File: src/rtl/ram_arbiter_pkg.sv
// Shared definitions for the two-port RAM arbiter: port identifiers used for
// the grant, the lock owner and the pending read return.
package ram_arbiter_pkg;

    typedef enum logic [1:0] {
        PORT_NONE = 2'd0,
        PORT_P0   = 2'd1,
        PORT_P1   = 2'd2
    } port_id_e;

    // Request line of the port named by k; PORT_NONE never requests.
    function automatic logic port_req(input port_id_e k, input logic r0, input logic r1);
        logic req;
        case (k)
            PORT_P0: req = r0;
            PORT_P1: req = r1;
            default: req = 1'b0;
        endcase
        return req;
    endfunction

endpackage

File: src/rtl/ram_arbiter_if.sv
// One requester-side RAM access port: request fields in, grant and read return out.
interface ram_arbiter_if #(
    parameter int ADDR_WIDTH = 12
);
    logic                  req;
    logic                  lock;
    logic                  store;
    logic                  bytemode;
    logic [ADDR_WIDTH-1:0] address;
    logic [15:0]           data_in;
    logic                  gnt;
    logic                  rvalid;
    logic [15:0]           data_out;

    modport master (
        output req, lock, store, bytemode, address, data_in,
        input  gnt, rvalid, data_out
    );

    modport slave (
        input  req, lock, store, bytemode, address, data_in,
        output gnt, rvalid, data_out
    );
endinterface

File: src/rtl/ram_arbiter.sv
// Shares one RAM between the CPU port (p0, fixed priority) and the debug/loader
// port (p1, starvation-bounded), with an optional lock for read-modify-write.
module ram_arbiter
    import ram_arbiter_pkg::*;
#(
    parameter int ADDR_WIDTH = 12,
    parameter int MAX_WAIT   = 8,
    parameter int WAIT_WIDTH = 8
) (
    input  logic                  clk,
    input  logic                  reset,
    ram_arbiter_if.slave          p0,
    ram_arbiter_if.slave          p1,
    output logic                  ram_store,
    output logic                  ram_bytemode,
    output logic [ADDR_WIDTH-1:0] ram_address,
    output logic [15:0]           ram_data_in,
    input  logic [15:0]           ram_data_out
);

    localparam logic [WAIT_WIDTH-1:0] W_MAX_WAIT = WAIT_WIDTH'(MAX_WAIT);
    localparam logic [WAIT_WIDTH-1:0] W_ONE      = {{(WAIT_WIDTH-1){1'b0}}, 1'b1};

    port_id_e              r_owner;
    port_id_e              r_rd_port;
    logic [WAIT_WIDTH-1:0] r_wait_cnt;

    port_id_e              w_owner_live;
    port_id_e              w_gnt;
    logic                  w_gnt_lock;
    logic                  w_gnt_store;

    // A lock only counts while its owner keeps requesting; a dropped request abandons it.
    always_comb begin
        w_owner_live = PORT_NONE;
        if (port_req(r_owner, p0.req, p1.req)) begin
            w_owner_live = r_owner;
        end else begin
            w_owner_live = PORT_NONE;
        end
    end

    // Grant priority: live lock owner, starved p1, p0, p1.
    always_comb begin
        w_gnt = PORT_NONE;
        if (reset) begin
            w_gnt = PORT_NONE;
        end else if (w_owner_live != PORT_NONE) begin
            w_gnt = w_owner_live;
        end else if (p1.req && (r_wait_cnt == W_MAX_WAIT)) begin
            w_gnt = PORT_P1;
        end else if (p0.req) begin
            w_gnt = PORT_P0;
        end else if (p1.req) begin
            w_gnt = PORT_P1;
        end else begin
            w_gnt = PORT_NONE;
        end
    end

    // Route the granted port onto the RAM; an idle cycle is a harmless read of address 0.
    always_comb begin
        ram_store    = 1'b0;
        ram_bytemode = 1'b0;
        ram_address  = {ADDR_WIDTH{1'b0}};
        ram_data_in  = 16'h0000;
        w_gnt_lock   = 1'b0;
        w_gnt_store  = 1'b0;
        case (w_gnt)
            PORT_P0: begin
                ram_store    = p0.store;
                ram_bytemode = p0.bytemode;
                ram_address  = p0.address;
                ram_data_in  = p0.data_in;
                w_gnt_lock   = p0.lock;
                w_gnt_store  = p0.store;
            end
            PORT_P1: begin
                ram_store    = p1.store;
                ram_bytemode = p1.bytemode;
                ram_address  = p1.address;
                ram_data_in  = p1.data_in;
                w_gnt_lock   = p1.lock;
                w_gnt_store  = p1.store;
            end
            default: begin
                ram_store    = 1'b0;
                ram_bytemode = 1'b0;
                ram_address  = {ADDR_WIDTH{1'b0}};
                ram_data_in  = 16'h0000;
                w_gnt_lock   = 1'b0;
                w_gnt_store  = 1'b0;
            end
        endcase
    end

    assign p0.gnt      = (w_gnt == PORT_P0);
    assign p1.gnt      = (w_gnt == PORT_P1);
    assign p0.rvalid   = (r_rd_port == PORT_P0) && !reset;
    assign p1.rvalid   = (r_rd_port == PORT_P1) && !reset;
    assign p0.data_out = ram_data_out;
    assign p1.data_out = ram_data_out;

    // Lock owner, pending read return and p1 starvation counter.
    always_ff @(posedge clk) begin
        if (reset) begin
            r_owner    <= PORT_NONE;
            r_rd_port  <= PORT_NONE;
            r_wait_cnt <= {WAIT_WIDTH{1'b0}};
        end else begin
            // Any non-locking grant (or no grant at all) leaves the RAM unowned.
            r_owner   <= w_gnt_lock ? w_gnt : PORT_NONE;
            r_rd_port <= ((w_gnt != PORT_NONE) && !w_gnt_store) ? w_gnt : PORT_NONE;
            if (!p1.req || (w_gnt == PORT_P1)) begin
                r_wait_cnt <= {WAIT_WIDTH{1'b0}};
            end else if ((w_owner_live == PORT_P0) || (r_wait_cnt == W_MAX_WAIT)) begin
                r_wait_cnt <= r_wait_cnt;
            end else begin
                r_wait_cnt <= r_wait_cnt + W_ONE;
            end
        end
    end

endmodule

File: src/flat_wrapper.sv
// flat-port wrapper written by rule: the top's interface ports become plain ports
module ram_arbiter_flat import ram_arbiter_pkg::*;
#(
    parameter int ADDR_WIDTH = 12,
    parameter int MAX_WAIT   = 8,
    parameter int WAIT_WIDTH = 8
)
  (clk, reset, ram_store, ram_bytemode, ram_address, ram_data_in, ram_data_out, p0_req, p0_lock, p0_store, p0_bytemode, p0_address, p0_data_in, p0_gnt, p0_rvalid, p0_data_out, p1_req, p1_lock, p1_store, p1_bytemode, p1_address, p1_data_in, p1_gnt, p1_rvalid, p1_data_out);
  ram_arbiter_if #(.ADDR_WIDTH(ADDR_WIDTH)) p0_i ();
  ram_arbiter_if #(.ADDR_WIDTH(ADDR_WIDTH)) p1_i ();
  input  logic clk;
  input  logic reset;
  output logic ram_store;
  output logic ram_bytemode;
  output logic [ADDR_WIDTH-1:0] ram_address;
  output logic [15:0] ram_data_in;
  input  logic [15:0] ram_data_out;
  input wire logic [$bits(p0_i.req)-1:0] p0_req;
  input wire logic [$bits(p0_i.lock)-1:0] p0_lock;
  input wire logic [$bits(p0_i.store)-1:0] p0_store;
  input wire logic [$bits(p0_i.bytemode)-1:0] p0_bytemode;
  input wire logic [$bits(p0_i.address)-1:0] p0_address;
  input wire logic [$bits(p0_i.data_in)-1:0] p0_data_in;
  output wire logic [$bits(p0_i.gnt)-1:0] p0_gnt;
  output wire logic [$bits(p0_i.rvalid)-1:0] p0_rvalid;
  output wire logic [$bits(p0_i.data_out)-1:0] p0_data_out;
  input wire logic [$bits(p1_i.req)-1:0] p1_req;
  input wire logic [$bits(p1_i.lock)-1:0] p1_lock;
  input wire logic [$bits(p1_i.store)-1:0] p1_store;
  input wire logic [$bits(p1_i.bytemode)-1:0] p1_bytemode;
  input wire logic [$bits(p1_i.address)-1:0] p1_address;
  input wire logic [$bits(p1_i.data_in)-1:0] p1_data_in;
  output wire logic [$bits(p1_i.gnt)-1:0] p1_gnt;
  output wire logic [$bits(p1_i.rvalid)-1:0] p1_rvalid;
  output wire logic [$bits(p1_i.data_out)-1:0] p1_data_out;
  assign p0_i.req = p0_req;
  assign p0_i.lock = p0_lock;
  assign p0_i.store = p0_store;
  assign p0_i.bytemode = p0_bytemode;
  assign p0_i.address = p0_address;
  assign p0_i.data_in = p0_data_in;
  assign p0_gnt = p0_i.gnt;
  assign p0_rvalid = p0_i.rvalid;
  assign p0_data_out = p0_i.data_out;
  assign p1_i.req = p1_req;
  assign p1_i.lock = p1_lock;
  assign p1_i.store = p1_store;
  assign p1_i.bytemode = p1_bytemode;
  assign p1_i.address = p1_address;
  assign p1_i.data_in = p1_data_in;
  assign p1_gnt = p1_i.gnt;
  assign p1_rvalid = p1_i.rvalid;
  assign p1_data_out = p1_i.data_out;
  ram_arbiter #(.ADDR_WIDTH(ADDR_WIDTH), .MAX_WAIT(MAX_WAIT), .WAIT_WIDTH(WAIT_WIDTH)) u_core (.clk(clk), .reset(reset), .p0(p0_i), .p1(p1_i), .ram_store(ram_store), .ram_bytemode(ram_bytemode), .ram_address(ram_address), .ram_data_in(ram_data_in), .ram_data_out(ram_data_out));
endmodule
File: config.mk
export PLATFORM = asap7
export DESIGN_NAME = ram_arbiter_flat
export DESIGN_NICKNAME = d
export VERILOG_FILES = /design/src/rtl/ram_arbiter_pkg.sv /design/src/rtl/ram_arbiter_if.sv /design/src/rtl/ram_arbiter.sv /design/src/flat_wrapper.sv
export SDC_FILE = /design/constraint.sdc
export NUM_CORES = 1
export LEC_CHECK = 0
export ABC_AREA = 1
export BUFFER_PORTS_ARGS = -buffer_cell BUFx2_ASAP7_75t_R
export CAP_MARGIN = 10
export CORE_MARGIN = 2.5
export CORE_UTILIZATION = 36
export CORNER = WC
export CTS_CLUSTER_DIAMETER = 30
export DETAILED_ROUTE_END_ITERATION = 10
export PLACE_DENSITY = 0.91
export SYNTH_ARGS = -nofsm -noshare
export SYNTH_HDL_FRONTEND = slang
export SYNTH_SLANG_ARGS = --single-unit
File: constraint.sdc
# times in ps, capacitances in fF
create_clock -name clk -period 348 [get_ports clk]
set_input_delay 17.4 -clock clk [delete_from_list [all_inputs] [get_ports clk]]
set_output_delay 17.4 -clock clk [all_outputs]
set_load 0.5 [all_outputs]
[Word level (Yosys, flattened, before mapping)]
Cells that the tools add are included.
Word-level totals
  flip-flop bits (word level): 12
  bits of input ports: 82
  output and inout bits: 66
Cells by class
  $add $sub $neg: 1
  equal/unequal tests: 8
  mux-type cells: 12
  bitwise gates (word level): 2
  reductions and logical operators: 14
Operator list (number)
  $pmux 16 s2: 1
  $pmux 12 s2: 1
  $mux 2: 6
  $add 8x1->8 const B: 1
  $eq 2x1->1 const B: 4
  $eq 8x4->1 const B: 1
  $pmux 1 s2: 4
  $eq 2x2->1 const B: 3
  $reduce_or 2->1: 3
  $logic_and 1x1->1: 4
  $reduce_bool 2->1: 2
  $logic_not 1->1: 3
  $logic_or 1x1->1: 2
  $not 1->1: 2

[Logic depth before layout (Yosys ltp)]
Gate-level depths: netlist (run 1).
  depth after elaboration: 12
  depth in mapped cells: 9
  depth with buffers taken out: 9

[Worst setup path before layout (run 1)]
Ideal clock, no wire load.
  path type: register to output
  start point: register u_core.r_wait_cnt[2]
  end point: output ram_address[10]
  arrival: 343.7 ps
  setup slack: -13.1 ps
  stages on the path, launching flop included: 9
  path buffers: 1
  cells stage by stage: DFFHQNx1 -> INVx4 -> NOR2x2 -> NAND2x2 -> NOR3x1 -> OAI21x1 -> INVx3 -> BUFx6f -> AO21x2
Between the ends
  longest elaborated chain between the ends: 7
RTL lines
  start, declared: line ram_arbiter.sv:26  | logic [WAIT_WIDTH-1:0] r_wait_cnt;
  start signal, assigned: line ram_arbiter.sv:109  | r_wait_cnt <= {WAIT_WIDTH{1'b0}};
  start signal, assigned: line ram_arbiter.sv:115  | r_wait_cnt <= {WAIT_WIDTH{1'b0}};
  start signal, assigned: line ram_arbiter.sv:117  | r_wait_cnt <= r_wait_cnt;
  $eq 8x4->1 (*): line ram_arbiter.sv:50  | end else if (p1.req && (r_wait_cnt == W_MAX_WAIT)) begin
  $logic_and 1x1->1 (*): line ram_arbiter.sv:50
  $mux 2 (*): line ram_arbiter.sv:50
  $mux 2 (*): line ram_arbiter.sv:48  | end else if (w_owner_live != PORT_NONE) begin
  $mux 2 (*): line ram_arbiter.sv:46  | if (reset) begin
  $eq 2x2->1 / $eq 2x1->1 (equally long branches): line ram_arbiter.sv:69  | case (w_gnt)
  $pmux 12 s2 (*): line ram_arbiter.sv:69
  end, declared: line flat_wrapper.sv:15  | output logic [ADDR_WIDTH-1:0] ram_address;
Every way passes the cells marked *; elsewhere a longest branch is shown, timed or not.

[Worst setup path after layout (run 1)]
  start point: register u_core.r_wait_cnt[2]
  end point: output ram_data_in[4]
Between the ends
  longest elaborated chain between the ends: 7
RTL lines
  $eq 8x4->1 (*): line ram_arbiter.sv:50
  $logic_and 1x1->1 (*): line ram_arbiter.sv:50
  $mux 2 (*): line ram_arbiter.sv:50
  $mux 2 (*): line ram_arbiter.sv:48
  $mux 2 (*): line ram_arbiter.sv:46
  $eq 2x2->1 / $eq 2x1->1 (equally long branches): line ram_arbiter.sv:69
  $pmux 16 s2 (*): line ram_arbiter.sv:69
  end, declared: line flat_wrapper.sv:16  | output logic [15:0] ram_data_in;
Marks and branches as above.

==> results of run 1 <==
[stage by stage]
stage / std cells / hold WS, ps
after floorplan: 197 / 28.3
after global placement: 330 / 34.8
after detailed placement: 330 / 34.8
after CTS: 338 / 2.74
after global routing: 341 / 3.71
final: 341 / 3.05
[cell usage after synthesis]
cell type	n	area [sq um]
NOR2x2	1	0.146
OR3x1	1	0.0875
BUFx3	1	0.0875
INVx1	16	0.700
XOR2x2	5	0.802
AO21x2	27	2.76
INVx4	1	0.0875
AO21x1	5	0.437
AOI21x1	9	1.05
NAND2x1	19	1.66
BUFx6f	4	0.583
NAND3x1	1	0.160
AO22x1	1	0.131
OAI21x1	4	0.467
NAND2x2	4	0.583
NOR2x1	8	0.700
NOR3x1	4	0.642
AND2x2	36	3.15
AND3x1	2	0.175
INVx3	2	0.146
DFFHQNx1	12	3.50
BUFx2	34	2.48
[report_power, final]
part / leakage [uW] / internal, uW / switching, uW / total (uW)
clock: 0.00283 / 6.91 / 9.55 / 16.5
combinational: 0.408 / 25.5 / 14.4 / 40.2
sequential: 0.0311 / 33.0 / 0.415 / 33.4
[sequential cells by signal, indices dropped and copies added (netlist names)]
register,cells
u_core.r_owner,2
u_core.r_wait_cnt,8
u_core.r_rd_port,2
[per-layer routing]
metal	up-vias	wire, um
M6	0	9
M2	883	206
M4	115	100
M1	768	-
M3	137	228
M7	-	0
M5	18	115
[how the worst max path moves through the flow]
stage,from,to,slack [ps]
2_1_floorplan,u_core.r_wait_cnt[2],ram_address[10],-13
3_3_place_gp,u_core.r_wait_cnt[2],ram_data_in[10],-9
3_5_place_dp,u_core.r_wait_cnt[2],ram_data_in[7],-13
4_1_cts,u_core.r_wait_cnt[2],ram_data_in[9],-81
5_1_grt,u_core.r_wait_cnt[2],ram_data_in[11],-100
6_report,u_core.r_wait_cnt[2],ram_data_in[4],-80
[critical path: stages (launching register included)]
cell	delay (ps)
DFFHQNx1	98
INVx4	21
NOR2x2	18
NAND2x2	23
NOR3x1	24
OAI21x1	45
INVx4	39
AO21x2	48
BUFx2	30
[kinds of logic (layout without fill, tap and decap cells)]
| kind of cell | Yosys count | count (layout) |
|---|---|---|
| AND/OR/NAND/NOR | 76 | 76 |
| buffers and inverters | 58 | 148 |
| AO/OA/AOI/OAI | 46 | 46 |
| flip-flops | 12 | 12 |
| XOR/XNOR | 5 | 5 |
[layout make-up]
class                      instances  area [sq um]  share of cell area (%)
clock buffer                       3         0.219                   0.750
inverter                          19         0.977                    3.35
multi-input combinational        127          13.1                    45.0
sequential                        12          3.50                    12.0
tap                               54          1.57                    5.40
timing repair buffer             125          9.71                    33.3
timing repair inverter             1        0.0729                   0.250
[repair_timing]
item	CTS	global route
setup buffers	2	2
pin swaps	2	5
endpoints found under the setup margin	38	43
endpoints found under the hold margin	4	0
cloned	0	1
hold buffers	3	0
gates resized for setup	10	16
==> flow_summary_export.csv, run 1 <==
group,metric,value,unit
setup_path,critPathLaunchType,"register",
routing,routedWlPerCell,1.94,um
final_layout,final_common_cell,"BUFx2",
min_path,hold_start,"p1_store",
cts,clkSinkCount,12,
yosys,synth-seq-area-share,17.0,%
min_path,worstHoldEndpoint,"u_core.r_rd_port[0]",
yosys,netlist_instances,197,
yosys,syn_avg_cell_area,0.104,sq um
final_layout,fillers,290,
routing,drc,0,
global_routing,grt_pass1_wl,969,um
yosys,synthAdderAreaFrac,0,%
routing,avgViaCountPerCell,5.63,
yosys,synth_compound_area_share,23.6,%
sta,skew,4.23,ps
placement,gp_congestion,0.511,
yosys,synth_comb_area_leader,"simple AND/OR/NAND/NOR gates",
sta,final-hold-violation-count,0,
yosys,mappedNetlistArea,20.5,sq um
cts,cts_buffers,3,
global_routing,busiest_layer,"M2",
placement,dp_slack,-12.8,ps
sta,fin_setup_tns,-2583,ps
setup_path,critical_path_class,"reg -> out",
yosys,ys_warn_count,1,
global_routing,grt_max_degree,32,
placement,placed_area,27.7,sq um
final_layout,utilization,53.3,%
floorplanning,pin_count,148,
yosys,synthSimpleGateAreaFrac,35.6,%
setup_path,path_max_fanout,16,
setup_path,r2r_start,"u_core.r_wait_cnt[2]",
outcome,status,"finished with violations",
routing,first_pass_iters,3,
setup_path,cp-end-kind,"output port",
sta,rsz0062_at_grt,"true",
floorplanning,dieArea,158,sq um
cts,cts_tree,"built",
floorplanning,core-area,54.7,sq um
final_layout,drive_gt1_share,71.8,%
placement,place_hpwl,582,um
final_layout,area_growth,42.1,%
placement,io_buffer_count,99,
final_layout,final_cell_mix,"BUFx2 (107), AND2x2 (33), AO21x2 (27)",
setup_path,worstPathArrival,411,ps
global_routing,grt_util_all_layers,4.79,%
min_path,hold_depth,4,
final_layout,final_area,29.2,sq um
global_routing,grt_use_m3,7.54,%
yosys,ys_seq_elements,12,
yosys,synth_fp_nets,279,
setup_path,required,331,ps
setup_path,r2r_cells,8,
cts,cts.path.max_buffers,2,
sta,fin_crit,428,ps
floorplanning,die_w,12.6,um
min_path,min_path_type,"in -> reg",
power_and_ir_drop,power.total,90.1,uW
sta,setup_viol,42,
routing,dr.first_iter.drc_count,14,
sta,fin_ws,-80.0,ps
job,drv_cap,0,
routing,drt_wl_total,660,um
sta,max_freq,2340,MHz
setup_path,r2r_slack,-22,ps
setup_path,r2r_end,"u_core.r_wait_cnt[6]",
routing,ant_nets,0,
sta,fin_crit_sh,123,%
cts,htreeDepth,1,
sta,tightestPinTransition,84.6,ps
power_and_ir_drop,ir_drop,970,uV
cts,cts-root-buf,"BUFx2",
cts,clk_latency,59,ps
floorplanning,rows,27,
routing,via_count,1921,
yosys,synth_xor_area_share,3.91,%
final_layout,diodes,0,
outcome,violations,"setup timing",
floorplanning,initial_core_util,37.5,%
global_routing,m2_usage,7.60,%
sta,maxSlewHeadroom,73.6,%
final_layout,nNetsFinal,371,
sta,drv_slew,0,
global_routing,grt-ovfl-total,0,
cts,clk_pin_slew,32,ps
global_routing,grt_pass1_vias,2013,
floorplanning,die_h,12.6,um
global_routing,use_m4,3.65,%
power_and_ir_drop,cellLeakagePower,0.442,uW
power_and_ir_drop,power.density,3090,nW/um^2
yosys,yosysUniqueCellTypes,22,
Note: power is estimated with default switching activity, not from simulation.
==> inputs of run 2 (changes only) <==
CELL_PAD_IN_SITES_DETAIL_PLACEMENT = 1   (was default)
CELL_PAD_IN_SITES_GLOBAL_PLACEMENT = 1   (was default)
CORE_UTILIZATION = 24   (was 36)
==> flow_summary_export.csv, run 2 (synthesis results as in run 1) <==
group,metric,value,unit
outcome,status,"finished with violations",
outcome,violations,"setup timing",
final_layout,final_area,29.5,sq um
cts,htreeDepth,1,
power_and_ir_drop,cellLeakagePower,0.431,uW
routing,avgViaCountPerCell,5.47,
final_layout,regMostFlops,"u_core.r_wait_cnt",
final_layout,final_cell_mix,"BUFx2 (116), AND2x2 (36), AO21x2 (27)",
cts,cts.path.max_buffers,2,
floorplanning,rows,33,
sta,final-hold-violation-count,0,
min_path,min_path_type,"in -> reg",
global_routing,grt_util_all_layers,4.26,%
setup_path,r2r_start,"u_core.r_wait_cnt[2]",
sta,fin_crit_sh,126,%
setup_path,path_max_fanout,24,
sta,fin_crit,438,ps
global_routing,m2_usage,6.63,%
final_layout,diodes,0,
setup_path,critPathLaunchType,"register",
placement,placed_area,27.9,sq um
final_layout,final_common_cell,"BUFx2",
final_layout,largest_reg_flops,8,
final_layout,area_growth,43.7,%
final_layout,drive_gt1_share,72.9,%
cts,cts_tree,"built",
global_routing,grt_max_degree,25,
sta,fin_setup_tns,-3019,ps
floorplanning,core-area,81.8,sq um
global_routing,grt_pass1_vias,2040,
final_layout,nNetsFinal,374,
routing,first_pass_iters,3,
final_layout,fillers,554,
global_routing,grt_use_m3,8.11,%
global_routing,grt_pass1_wl,1.07,mm
setup_path,setup.worst_path.end,"ram_data_in[0]",
setup_path,r2r_end,"u_core.r_wait_cnt[6]",
placement,dp.cells,341,
setup_path,required,331,ps
sta,fin_ws,-90.1,ps
cts,clkSinkCount,12,
placement,gp_congestion,0.529,
global_routing,grt-ovfl-total,0,
setup_path,r2r_cells,9,
placement,dp_slack,-16.7,ps
floorplanning,pin_count,148,
sta,drv_slew,0,
sta,tightestPinTransition,91.0,ps
global_routing,busiest_layer,"M3",
job,drv_cap,0,
floorplanning,initial_core_util,25.1,%
cts,clk_latency,61,ps
placement,io_buffer_count,99,
final_layout,layout.cells.non_filler,357,
setup_path,r2r_slack,-40,ps
cts,clk_pin_slew,37,ps
routing,routedWlPerCell,2.11,um
routing,drc,0,
final_layout,largestRegisters,"u_core.r_wait_cnt: 8 flops, u_core.r_owner: 2 flops, u_core.r_rd_port: 2 flops",
placement,place_hpwl,665,um
setup_path,crit_path_start,"u_core.r_wait_cnt[2]",
global_routing,use_m4,1.94,%
setup_path,cp-end-kind,"output port",
floorplanning,dieArea,203,sq um
floorplanning,die_w,14.2,um
final_layout,utilization,36.1,%
cts,cts-root-buf,"BUFx2",
power_and_ir_drop,power.density,3240,nW/um^2
sta,maxSlewHeadroom,71.6,%
routing,drt_wl_total,754,um
setup_path,worstPathArrival,421,ps
sta,skew,3.94,ps
power_and_ir_drop,ir_drop,907,uV
sta,max_freq,2280,MHz
sta,setup_viol,42,
routing,dr.first_iter.drc_count,43,
routing,via_count,1953,
floorplanning,die_h,14.2,um
cts,cts_buffers,3,
routing,ant_nets,0,
sta,rsz0062_at_grt,"true",
setup_path,critical_path_class,"reg -> out",
[run 2: how the worst min path moves through the flow]
stage,startpoint,endpoint,slack [ps],cells after the start
CTS,p0_lock,u_core.r_owner[0],8,3
global placement,ram_data_out[2],p0_data_out[2],35,0
global route,p1_lock,u_core.r_owner[1],5,3
detailed placement,ram_data_out[2],p0_data_out[2],35,0
floorplan,p1_lock,u_core.r_owner[1],28,1
finish,p0_lock,u_core.r_owner[0],9,3
[run 2: stage by stage]
step / total power [uW] / hold slack, ps
global placement: 71.7 / 34.8
global route: 99.8 / 5.05
detailed placement: 72.3 / 34.8
floorplan: 57.8 / 28.3
CTS: 95.2 / 7.97
finish: 95.5 / 9.40
[run 2: layout make-up]
type                            instances  area [sq um]  area share (%)
Multi-Input combinational cell        127          13.0            44.1
Timing Repair Buffer                  128          9.67            32.8
Sequential cell                        12          3.50            11.9
Tap cell                               66          1.92            6.52
Inverter                               19         0.977            3.31
Clock buffer                            4         0.335            1.14
Timing Repair inverter                  1        0.0729           0.247
[run 2: repair_timing]
item / in CTS / in global routing
endpoints found under the hold margin: 4 / 0
hold buffers: 4 / 0
setup buffers: 3 / 4
gates resized for setup: 10 / 12
cloned: 1 / 0
setup endpoints to repair: 40 / 43
pin swaps: 2 / 10
[run 2: metal layers]
| metal | vias up | wire length [um] |
|---|---|---|
| M7 | - | 0 |
| M6 | 4 | 6 |
| M5 | 24 | 153 |
| M4 | 119 | 61 |
| M3 | 121 | 312 |
| M2 | 910 | 219 |
| M1 | 775 | - |
[run 2: worst max-delay path: stages (launching register included)]
cell,delay [ps]
DFFHQNx1,102
INVx4,21
NOR2x2,18
NAND2x2,23
NOR2x1,22
AOI21x1,34
BUFx6f,48
AND2x2,37
AO21x2,24
BUFx2,27
[run 2: where the power goes]
part / internal [uW] / switching [uW]
Clock: 10.9 / 11.2
Sequential: 32.9 / 0.449
Combinational: 24.9 / 14.7
==> inputs of run 3 (changes only) <==
BUFFER_PORTS_ARGS = -buffer_cell BUFx4_ASAP7_75t_R   (was -buffer_cell BUFx2_ASAP7_75t_R)
==> flow_summary_export.csv, run 3 (synthesis results as in run 1) <==
group,metric,value,unit
power_and_ir_drop,power.density,3110,nW/um^2
placement,dp_slack,-25.7,ps
routing,wl_m4,63,um
cts,cts-root-buf,"BUFx2",
sta,fin_ws,-91.5,ps
routing,via_count,1881,
placement,io_buffer_count,99,
final_layout,largestRegisters,"u_core.r_wait_cnt: 8 flops, u_core.r_owner: 2 flops, u_core.r_rd_port: 2 flops",
setup_path,path_max_fanout,16,
final_layout,drive_gt1_share,71.0,%
cts,clk_latency,60,ps
power_and_ir_drop,combinationalPowerShare,50.1,%
final_layout,final_cell_mix,"BUFx4 (79), AND2x2 (36), AO21x2 (27)",
cts,cts.path.max_buffers,2,
routing,m3WireLength,289,um
setup_path,crit_path_start,"u_core.r_wait_cnt[2]",
global_routing,grt_pass1_wl,1.05,mm
sta,final-hold-violation-count,0,
routing,routedWlPerCell,2.10,um
placement,gp_congestion,0.526,
sta,tightestPinTransition,88.1,ps
min_path,hold_start,"p0_store",
final_layout,diodes,0,
final_layout,final_common_cell,"BUFx4",
placement,placed_area,30.8,sq um
power_and_ir_drop,p_sw,25.3,uW
cts,clkSinkCount,12,
routing,avgViaCountPerCell,5.39,
floorplanning,die_h,14.2,um
final_layout,ff_latch_area,3.50,sq um
sta,setup_viol,40,
setup_path,worstPathArrival,422,ps
setup_path,critical_path_class,"reg -> out",
final_layout,fillers,543,
sta,skew,4.61,ps
final_layout,multi_input_area,12.9,sq um
routing,dr.first_iter.drc_count,22,
sta,fin_setup_tns,-2831,ps
cts,cts_buffers,3,
floorplanning,pin_count,148,
cts,cts_tree,"built",
outcome,violations,"setup timing",
floorplanning,die_w,14.2,um
min_path,min_path_type,"in -> reg",
power_and_ir_drop,clkPwrFrac,16.8,%
routing,wl_m2,204,um
sta,rsz0062_at_grt,"true",
job,drv_cap,0,
floorplanning,dieArea,203,sq um
setup_path,required,331,ps
setup_path,critPathLaunchType,"register",
floorplanning,rows,33,
sta,fin_crit,439,ps
sta,drv_slew,0,
global_routing,grt_max_degree,32,
final_layout,final_area,32.5,sq um
routing,first_pass_iters,3,
setup_path,cp-end-kind,"output port",
cts,htreeDepth,1,
power_and_ir_drop,p_int,75.1,uW
sta,max_freq,2280,MHz
outcome,status,"finished with violations",
global_routing,grt_pass1_vias,2003,
setup_path,r2r_start,"u_core.r_wait_cnt[2]",
sta,holdWs,0.929,ps
power_and_ir_drop,swShare,25.1,%
final_layout,largest_reg_flops,8,
floorplanning,core-area,81.8,sq um
routing,drc,0,
sta,fin_crit_sh,126,%
sta,maxSlewHeadroom,72.5,%
power_and_ir_drop,seqPwrFrac,33.1,%
final_layout,area_growth,58.1,%
setup_path,r2r_slack,-42,ps
global_routing,grt_util_all_layers,4.20,%
power_and_ir_drop,power.total,101,uW
power_and_ir_drop,cellLeakagePower,0.537,uW
floorplanning,initial_core_util,25.1,%
global_routing,grt-ovfl-total,0,
power_and_ir_drop,ir_drop,713,uV
routing,ant_nets,0,
routing,drt_wl_total,732,um
final_layout,regMostFlops,"u_core.r_wait_cnt",
final_layout,nNetsFinal,367,
placement,place_hpwl,661,um
cts,clk_pin_slew,34,ps
[run 3: cell count changes in the layout (fill, tap and decap cells not counted), moves of 10 or more]
cell    before  now
BUFx2      116   20
BUFx4        0   79
BUFx6f       2   23
BUFx3       13    3
[run 3: path summary, 6_finish.rpt]
kind                                to  cells past startpoint
hold reg to reg   u_core.r_wait_cnt[1]                      4
setup reg to reg  u_core.r_wait_cnt[2]                     10
setup / recovery        ram_data_in[5]                      9
hold / removal     u_core.r_rd_port[0]                      4
[run 3: timing repair]
action                                  in CTS  in global routing
gates cloned                                 0                  0
hold endpoints to repair                     2                  0
endpoints found under the setup margin      39                 42
setup buffers                                3                  2
hold buffers                                 2                  0
resized for setup                           32                 15
pin swaps                                    2                  1
[run 3: routing by layer]
layer / GRT usage [%] / part of all wire (%) / up-vias
M2: 6.30 / 28 / 853
M6: 0.366 / 0.82 / 4
M1: - / - / 760
M4: 2.16 / 8.6 / 129
M5: 4.72 / 23 / 22
M3: 7.64 / 39 / 113
M7: 0 / 0 / -
[run 3: critical path: stages (launching register included)]
cell and delay (ps):
DFFHQNx1 101, INVx4 20, NOR2x2 19, NAND2x2 18
NOR2x1 23, AOI21x1 26, BUFx6f 40, AND2x2 36
AO21x2 38, BUFx4 40
[run 3: per-stage QoR]
stage / util, % / cells
final: 39.7 / 349
after global routing: 39.7 / 349
after CTS: 39.2 / 348
after detailed placement: 37.7 / 340
after global placement: 37.7 / 340
after floorplan: - / 197
[run 3: area by class of cell]
type / count / share of cell area, %
clock buffers: 3 / 0.674
inverters: 19 / 2.92
well taps: 66 / 5.93
multi-input cells: 127 / 39.9
repair buffers: 122 / 39.8
flip-flops and latches: 12 / 10.8
[run 3: power groups by stage]
stage | Clock [uW] | Sequential [uW] | Combinational [uW]
5_1_grt | 18.1 | 33.4 | 53.1
3_3_place_gp | 0 | 34.6 | 46.5
6_report | 17.0 | 33.4 | 50.5
2_1_floorplan | 0 | 34.7 | 23.1
3_5_place_dp | 0 | 34.6 | 47.0
4_1_cts | 17.3 | 33.4 | 50.2
